### config.mk
export PLATFORM = asap7
export DESIGN_NAME = serial_adder_nbit
export DESIGN_NICKNAME = d
export VERILOG_FILES = /design/src/rtl/serial_adder_nbit_pkg.sv /design/src/rtl/serial_adder_nbit_digit_adder.sv /design/src/rtl/serial_adder_nbit.sv
export SDC_FILE = /design/constraint.sdc
export NUM_CORES = 1
export LEC_CHECK = 0
export BUFFER_PORTS_ARGS = -buffer_cell BUFx2_ASAP7_75t_R
export CORE_MARGIN = 2
export CORE_UTILIZATION = 30
export CORNER = BC
export DETAILED_ROUTE_END_ITERATION = 10
export PLACE_DENSITY = 0.47
export SYNTH_ARGS = -nofsm -noshare
export SYNTH_HDL_FRONTEND = slang
export SYNTH_SLANG_ARGS = --single-unit
### constraint.sdc
# times in ps, capacitances in fF
create_clock -name i_clk -period 300 [get_ports i_clk]
set_clock_uncertainty 10 [all_clocks]
set_input_delay 60 -clock i_clk [delete_from_list [all_inputs] [get_ports i_clk]]
set_output_delay 60 -clock i_clk [all_outputs]
set_load 5 [all_outputs]
### src/rtl/serial_adder_nbit_pkg.sv
// serial_adder_nbit_pkg: FSM state type and digit-counter width helper for serial_adder_nbit
package serial_adder_nbit_pkg;
  typedef enum logic [1:0] {IDLE, RUN, DONE} state_t;
  function automatic int cnt_w(input int n);
    return n > 1 ? $clog2(n) : 1;
  endfunction
endpackage

### src/rtl/serial_adder_nbit_digit_adder.sv
// serial_adder_nbit_digit_adder: combinational DIGIT-bit ripple of full adders, exposes carry into top bit
module serial_adder_nbit_digit_adder #(
  parameter int DIGIT = 4
) (
  input  logic [DIGIT-1:0] i_a,
  input  logic [DIGIT-1:0] i_b,
  input  logic             i_cin,
  output logic [DIGIT-1:0] o_sum,
  output logic             o_cout,
  output logic             o_cmsb
);
  logic [DIGIT:0] w_c;
  assign w_c[0] = i_cin;
  for (genvar k = 0; k < DIGIT; k++) begin : g_fa
    assign o_sum[k]   = i_a[k] ^ i_b[k] ^ w_c[k];
    assign w_c[k+1]   = (i_a[k] & i_b[k]) | (w_c[k] & (i_a[k] ^ i_b[k]));
  end
  assign o_cout = w_c[DIGIT];
  assign o_cmsb = w_c[DIGIT-1];
endmodule

### src/rtl/serial_adder_nbit.sv
// serial_adder_nbit: digit-serial WIDTH-bit adder (DIGIT bits/clk), start/done handshake, SUBTRACT_EN enables A-B via i_sub
module serial_adder_nbit
  import serial_adder_nbit_pkg::*;
#(
  parameter int WIDTH = 16,
  parameter int DIGIT = 4
) (
  input  logic             i_clk,
  input  logic             i_rst_n,
  input  logic             i_start,
  input  logic [WIDTH-1:0] i_a,
  input  logic [WIDTH-1:0] i_b,
  input  logic             i_cin,
  input  logic             i_sub,
  output logic             o_busy,
  output logic             o_done,
  output logic [WIDTH-1:0] o_sum,
  output logic             o_cout,
  output logic             o_ovf
);
  localparam int N  = WIDTH / DIGIT;
  localparam int CW = cnt_w(N);
  state_t                 r_state;
  logic [WIDTH-1:0]       r_a, r_b, r_acc;
  logic                   r_carry;
  logic [CW-1:0]          r_cnt;
  logic [DIGIT-1:0]       w_dsum;
  logic                   w_dcout, w_cmsb, w_accept, w_c_in;
  logic [WIDTH-1:0]       w_b_in;
  logic [WIDTH+DIGIT-1:0] w_cat;
`ifdef SUBTRACT_EN
  assign w_b_in = i_sub ? ~i_b : i_b;
  assign w_c_in = i_sub | i_cin;
`else
  logic w_unused_sub;
  assign w_unused_sub = i_sub;
  assign w_b_in = i_b;
  assign w_c_in = i_cin;
`endif
  assign w_accept = i_start && (r_state == IDLE || r_state == DONE);
  assign w_cat    = {w_dsum, r_acc};
  serial_adder_nbit_digit_adder #(.DIGIT(DIGIT)) u_digit (
    .i_a    (r_a[DIGIT-1:0]),
    .i_b    (r_b[DIGIT-1:0]),
    .i_cin  (r_carry),
    .o_sum  (w_dsum),
    .o_cout (w_dcout),
    .o_cmsb (w_cmsb)
  );
  always_ff @(posedge i_clk) begin
    if (!i_rst_n) begin
      r_state <= IDLE;
      r_a     <= '0;
      r_b     <= '0;
      r_acc   <= '0;
      r_carry <= 1'b0;
      r_cnt   <= '0;
      o_busy  <= 1'b0;
      o_done  <= 1'b0;
      o_sum   <= '0;
      o_cout  <= 1'b0;
      o_ovf   <= 1'b0;
    end else begin
      o_done <= r_state == DONE;
      if (w_accept) begin
        r_a     <= i_a;
        r_b     <= w_b_in;
        r_carry <= w_c_in;
        r_cnt   <= '0;
        r_state <= RUN;
        o_busy  <= 1'b1;
      end else if (r_state == RUN) begin
        r_a     <= r_a >> DIGIT;
        r_b     <= r_b >> DIGIT;
        r_acc   <= w_cat[WIDTH+DIGIT-1:DIGIT];
        r_carry <= w_dcout;
        r_cnt   <= r_cnt + CW'(1);
        if (r_cnt == CW'(N - 1)) begin
          r_state <= DONE;
          o_busy  <= 1'b0;
          o_sum   <= w_cat[WIDTH+DIGIT-1:DIGIT];
          o_cout  <= w_dcout;
          o_ovf   <= w_cmsb ^ w_dcout;
        end
      end else begin
        r_state <= IDLE;
      end
    end
  end
endmodule

==> results of run 1 <==
[layer usage]
metal	vias to the layer above	track usage	part of all wire
M1	1338	-	-
M2	1815	0.0996	0.42
M3	145	0.0824	0.46
M4	31	0.0285	0.090
M5	0	0.0130	0.025
M6	0	0	0
M7	-	0	0
[cell type report]
class	count	area, um^2	share of cell area
Timing Repair Buffer	61	4.53	0.0849
Multi-Input combinational cell	187	20.7	0.389
Clock inverter	1	0.0729	0.00137
Inverter	72	3.19	0.0598
Tap cell	92	2.68	0.0503
Clock buffer	15	2.01	0.0377
Sequential cell	69	20.1	0.377
[synth_stat cells (2+ instances only)]
library cell and n:
AND4x1 2, BUFx3 10, FAx1 4, DFFHQNx1 69, OA31x2 2, OR3x1 22, AO32x1 20, OA211x2 49
BUFx6f 5, OR4x1 18, AO21x1 7, AND3x1 9, OA21x2 22, OAI21x1 8, BUFx12f 3, NAND2x1 2
AOI221x1 5, AND2x2 12, INVx1 70, BUFx2 18
[metrics by stage]
stage | hold slack [ps] | instance area, um^2 | total power, mW
finish | 18.9 | 53.4 | 0.803
global route | 15.4 | 53.4 | 0.827
global placement | 29.1 | 51.3 | 0.519
floorplan | 27.6 | 47.8 | 0.504
detailed placement | 29.3 | 51.3 | 0.520
CTS | 16.5 | 53.4 | 0.809
[worst max-delay path, delay by kind of cell (launching register included)]
| kind | cells | cell delay, ps |
|---|---|---|
| flops | 1 | 42 |
| buf+inv | 4 | 50 |
| simple gates | 1 | 25 |
| compound gates | 1 | 26 |
| xor+xnor | 1 | 26 |
| fa+ha+maj | 4 | 80 |
[state kept, by name, indices dropped and copies added (netlist names)]
name and cells:
o_busy 1, o_cout 1, o_done 1, o_ovf 1, o_sum 16, r_a 16, r_acc 12, r_b 16
r_carry 1, r_cnt 2, r_state 2
[cells by family after synthesis]
logic type | count (synthesis) | share of synthesized area
adder cells (fa/ha/maj) | 4 | 0.0171
buffers and inverters | 108 | 0.144
flip-flops | 69 | 0.421
XOR/XNOR | 1 | 0.00336
AO/OA/AOI/OAI | 114 | 0.281
AND/OR/NAND/NOR | 68 | 0.133
[power by group through the flow]
| stage | Sequential, mW | Combinational (mW) | Clock [mW] |
|---|---|---|---|
| 6_report | 0.384 | 0.123 | 0.296 |
| 5_1_grt | 0.384 | 0.130 | 0.312 |
| 4_1_cts | 0.384 | 0.124 | 0.301 |
| 3_5_place_dp | 0.396 | 0.124 | 0 |
| 3_3_place_gp | 0.396 | 0.123 | 0 |
| 2_1_floorplan | 0.395 | 0.109 | 0 |
[worst max-delay path by stage]
stage	end	depth (start not counted)	slack, ps
after global placement	o_ovf	11	34
after detailed placement	o_ovf	11	33
final	o_ovf	11	41
after floorplan	o_ovf	11	42
after global routing	o_ovf	11	24
after CTS	o_ovf	11	39
==> results.toml, run 1 <==
[final_layout]
diodes = 0
syn_to_final_growth_pct = 11.8
fillers = 768
instances_no_fill = 497
final_cell_mix = "INVx1 (70), DFFHQNx1 (68), BUFx2 (56)"
drive_above_1_share = 0.417
utilization = 0.343
fin_nets = 441
final_common_cell = "INVx1"

[setup_path]
worst_path_largest_cell_delay_ps = 42
crit_fanout = 2
reg2reg_setup_slack_ps = 41
cp-end-kind = "flip-flop"
crit_slowest_cell = "DFFHQNx1"
crit_chain = "INVx1 -> FAx1 -> INVx1 -> FAx1 -> INVx1 -> FAx1 -> INVx1 -> FAx1 -> XOR2x2 -> OR4x1 -> OA211x2"
rr_endpoint = "o_ovf"
rr_worst_depth = 11
critical_path_arrival_ps = 295
crit_required_ps = 336
crit_path_start = "r_b[0]"
r2r_start = "r_b[0]"
worst-setup-path-type = "reg -> reg"
critPathLaunchType = "flip-flop"

[timing]
fmax_mhz = 3860
period_share = 0.864
worst_pin_slew_ps = 122
relSlewSlack = 0.618
rsz0062_at_grt = "false"
min_period_ps = 259
tns_ps = 0
setup_viol = 0
finalWorstSetupSlack_ps = 40.9
hold_violations = 0
finalMaxSlewViolations = 0

[clock_tree]
clock_latency_ps = 47
htree_levels = 3
holdBufCountCts = 0
cts_buffers = 9
cts_buffer_depth = 2
clk_pin_slew_ps = 17
cts.sinks = 69
cts_tree = "done"
post_cts_resized = 0
postCtsSetupRepairBufs = 0
cts_root_buffer = "BUFx4"

[pwr]
p_leak_nw = 33.1
clkPwrFrac = 0.369
seqPwrFrac = 0.478
p_sw_frac = 0.251
p_per_area_nw_per_um2 = 15000
intPower_mw = 0.601
combPwrFrac = 0.153
vdd_drop_max_mv = 3.29
p_switching_mw = 0.201

[floorplan]
ioPinCount = 57
dieWidth_um = 16.6
die_area_um2 = 276
core_area_um2 = 156
fp.dieH_um = 16.6
start_util = 0.307
num_rows = 46

[hold_path]
min_from = "i_b[2]"
hold_depth = 3
worstHoldEndpoint = "r_b[2]"
hold_class = "in -> reg"

[run]
drv_cap = 0

[yosys]
syn_area_um2 = 47.8
avgSynthCellArea_um2 = 0.131
synthesis.nets = 405
synth_top_area_cell = "DFFHQNx1"
ys_seq_area_frac = 0.421
yosysTopAreaCellShare = 0.421
synthCells = 364
ys_async_sr_fraction = 0
synth-seq-cells = 69
ys.flop_type = "DFFHQNx1"
ys_warn_count = 1
synth_area_leaders = "DFFHQNx1 (42%), OA211x2 (12%), INVx1 (6.4%)"
yosysUniqueCellTypes = 27

[route]
vias_per_cell = 6.70
m2Wirelength_um = 438
finalWirelength_mm = 1.05
dr_wl_m4_um = 94
drcViolationCount = 0
wl_m3_um = 485
avgRoutedWirePerCell_um = 2.10
drt_iter0_markers = 129
ant_nets = 0
vias = 3329
first_pass_iters = 4

[placed_design]
place_congestion = 0.523
placedCellCount = 481
io_buffers = 55
hpwl_um = 689
post-place-ws_ps = 33.2

[grt]
grt_overflow = 0
grt_max_degree = 66
grt_pass1_wl_mm = 1.61
grt.total_usage = 0.0456
grt_pass1_vias = 2993

[run_status]
outcome = "finished clean"
Note: power is estimated with default switching activity, not from simulation.
==> inputs of run 2 (changes only) <==
--- a/config.mk
+++ b/config.mk
@@ -10,7 +10,10 @@
 export CORE_UTILIZATION = 30
 export CORNER = BC
 export DETAILED_ROUTE_END_ITERATION = 10
+export GPL_ROUTABILITY_DRIVEN = 0
 export PLACE_DENSITY = 0.47
 export SYNTH_ARGS = -nofsm -noshare
 export SYNTH_HDL_FRONTEND = slang
+export SYNTH_HIERARCHICAL = 1
+export SYNTH_MINIMUM_KEEP_SIZE = 0
 export SYNTH_SLANG_ARGS = --single-unit
==> run 2 against run 1 <==
Net effect: final cell count up 3.0%; largest cell class unchanged; routed wire length is 1.2% higher; non-clock buffer count down 1; sequential power barely moved; power decreased by 6.2%; critical path depth is 1 higher; register-to-register slack hardly changed; critical path type unchanged; combinational power grew 12%.
==> results.toml, run 2 <==
[final_layout]
syn_to_final_growth_pct = 10.9
fin_nets = 458
multiInputGateArea_um2 = 20.9
final_common_cell = "DFFHQNx1"
drive_above_1_share = 0.405
fillers = 755
diodes = 0
reg.largest.list = "o_sum x16, r_a x16, r_b x16"
final_cell_mix = "DFFHQNx1 (69), INVx1 (67), BUFx2 (57)"
regArea_um2 = 20.1

[setup_path]
crit_cells = 12
worst_path_largest_cell_delay_ps = 37
reg2reg_setup_slack_ps = 41
critPathLaunchType = "flip-flop"
rr_worst_depth = 12
critPathTopFamily = "adder cells"
critical_path_arrival_ps = 294
cp-end-kind = "flip-flop"
crit_chain = "INVx1 -> FAx1 -> INVx3 -> FAx1 -> INVx3 -> FAx1 -> INVx3 -> FAx1 -> INVx3 -> XOR2x2 -> OR4x1 -> OA211x2"
crit_fanout = 3
crit_required_ps = 335
worst-setup-path-type = "reg -> reg"
cp_num_buf_inv = 5
rr_endpoint = "o_ovf"
crit_slowest_cell = "DFFHQNx1"
r2r_start = "r_b[0]"

[clock_tree]
cts_buffer_depth = 2
cts.sinks = 69
cts_tree = "done"
clk_pin_slew_ps = 17
clock_latency_ps = 47
cts_root_buffer = "BUFx4"
htree_levels = 3
cts_buffers = 9
post_cts_resized = 0
postCtsSetupRepairBufs = 0
holdBufCountCts = 0

[yosys]
synth_comb_area_leader = "compound AO/OA/AOI/OAI gates"
synthesis.nets = 426
synthCells = 385
synth-seq-cells = 69
ys_async_sr_fraction = 0
synthSimpleGateAreaFrac = 0.145
ys_warn_count = 33
synth-compound-area-share = 0.269
ys_seq_area_frac = 0.418
synth_adder_area_share = 0.0170
synthXorXnorAreaFrac = 0.00333
yosysUniqueCellTypes = 24
ys.flop_type = "DFFHQNx1"
synth_area_leaders = "DFFHQNx1 (42%), OA211x2 (11%), INVx1 (6.1%)"
synth_commonest_cells = "DFFHQNx1 (69), INVx1 (67), OA211x2 (44)"
syn_area_um2 = 48.1
yosysTopAreaCellShare = 0.418
synth_most_common_cell = "DFFHQNx1"
synth_top_area_cell = "DFFHQNx1"
avgSynthCellArea_um2 = 0.125

[floorplan]
num_rows = 46
ioPinCount = 57
fp.dieH_um = 16.7
dieWidth_um = 16.7
core_area_um2 = 156
start_util = 0.308
die_area_um2 = 278

[grt]
grt_max_degree = 54
grt_pass1_vias = 3196
grt_overflow = 0
grt.total_usage = 0.0467
grt_pass1_wl_mm = 1.67

[route]
avgRoutedWirePerCell_um = 2.07
drt_iter0_markers = 101
topRoutingLayerUsed = "M5"
drcViolationCount = 0
dr_wl_m4_um = 86
finalWirelength_mm = 1.06
m2Wirelength_um = 439
vias_per_cell = 6.71
ant_nets = 0
first_pass_iters = 4
wl_m3_um = 493
vias = 3433

[pwr]
p_leak_nw = 33.5
intPower_mw = 0.557
p_per_area_nw_per_um2 = 14100
p_sw_frac = 0.261
combPwrFrac = 0.183
total_power_mw = 0.753
p_switching_mw = 0.196
seqPwrFrac = 0.509
clkPwrFrac = 0.309
vdd_drop_max_mv = 2.41

[timing]
fmax_mhz = 3870
relSlewSlack = 0.615
holdWs_ps = 21.7
rsz0062_at_grt = "false"
hold_violations = 0
finalMaxSlewViolations = 0
finalWorstSetupSlack_ps = 41.5
tns_ps = 0
min_period_ps = 259
setup_viol = 0
worst_pin_slew_ps = 123
period_share = 0.862

[hold_path]
min_from = "i_b[15]"
hold_class = "in -> reg"
hold_depth = 2
worstHoldEndpoint = "r_b[15]"

[run]
drv_cap = 0

[placed_design]
hpwl_um = 694
io_buffers = 55
post-place-ws_ps = 34.8

[run_status]
outcome = "finished clean"
## run 2: cell count changes after synthesis, moves of 2 or more
| cell | delta |
|---|---|
| INVx3 | +8 |
| AND2x2 | +10 |
| OAI21x1 | -8 |
| INVx1 | -3 |
| AOI221x1 | -5 |
| AO32x1 | +5 |
| NAND2x1 | +2 |
| BUFx12f | -2 |
| AO21x1 | +25 |
| BUFx6f | -2 |
| BUFx2 | +6 |
| OA21x2 | -7 |
| OR3x1 | -2 |
| OA211x2 | -5 |
## run 2: power by group through the flow
stage               sequential (mW)  combinational, mW  clock, mW
floorplan                     0.394              0.123          0
CTS                           0.383              0.139      0.236
detailed placement            0.395              0.138          0
global route                  0.384              0.145      0.248
global placement              0.395              0.138          0
finish                        0.383              0.138      0.232
## run 2: worst max path at each step
stage,startpoint,endpoint
after global routing,r_b[0],o_ovf
after detailed placement,r_b[0],o_ovf
after global placement,r_b[0],o_ovf
final,r_b[0],o_ovf
after floorplan,r_b[0],o_ovf
after CTS,r_b[0],o_ovf
## run 2: area by class of cell
class | count | area share
clock inverters | 1 | 0.00137
multi-input cells | 200 | 0.392
clock buffers | 13 | 0.0265
flip-flops and latches | 69 | 0.377
repair buffers | 60 | 0.0844
well taps | 92 | 0.0503
inverters | 77 | 0.0688
## run 2: layer usage
metal  GRT usage  vias up
M2         0.102     1866
M7             0        -
M4        0.0235       42
M6             0        0
M3        0.0864      146
M1             -     1379
M5        0.0169        0
## run 2: logic make-up (layout without fill, tap and decap cells)
logic type | count (synthesis) | in the layout
adder cells (fa/ha/maj) | 4 | 4
flip-flops | 69 | 69
AND/OR/NAND/NOR | 76 | 76
XOR/XNOR | 1 | 1
buffers and inverters | 116 | 151
AO/OA/AOI/OAI | 119 | 119
## run 2: through the flow
step                instances  instance area [um^2]   util
floorplan                 385                  48.1      -
global placement          498                  51.9  0.332
global route              512                  53.4  0.342
CTS                       512                  53.4  0.342
finish                    512                  53.4  0.342
detailed placement        498                  51.9  0.332
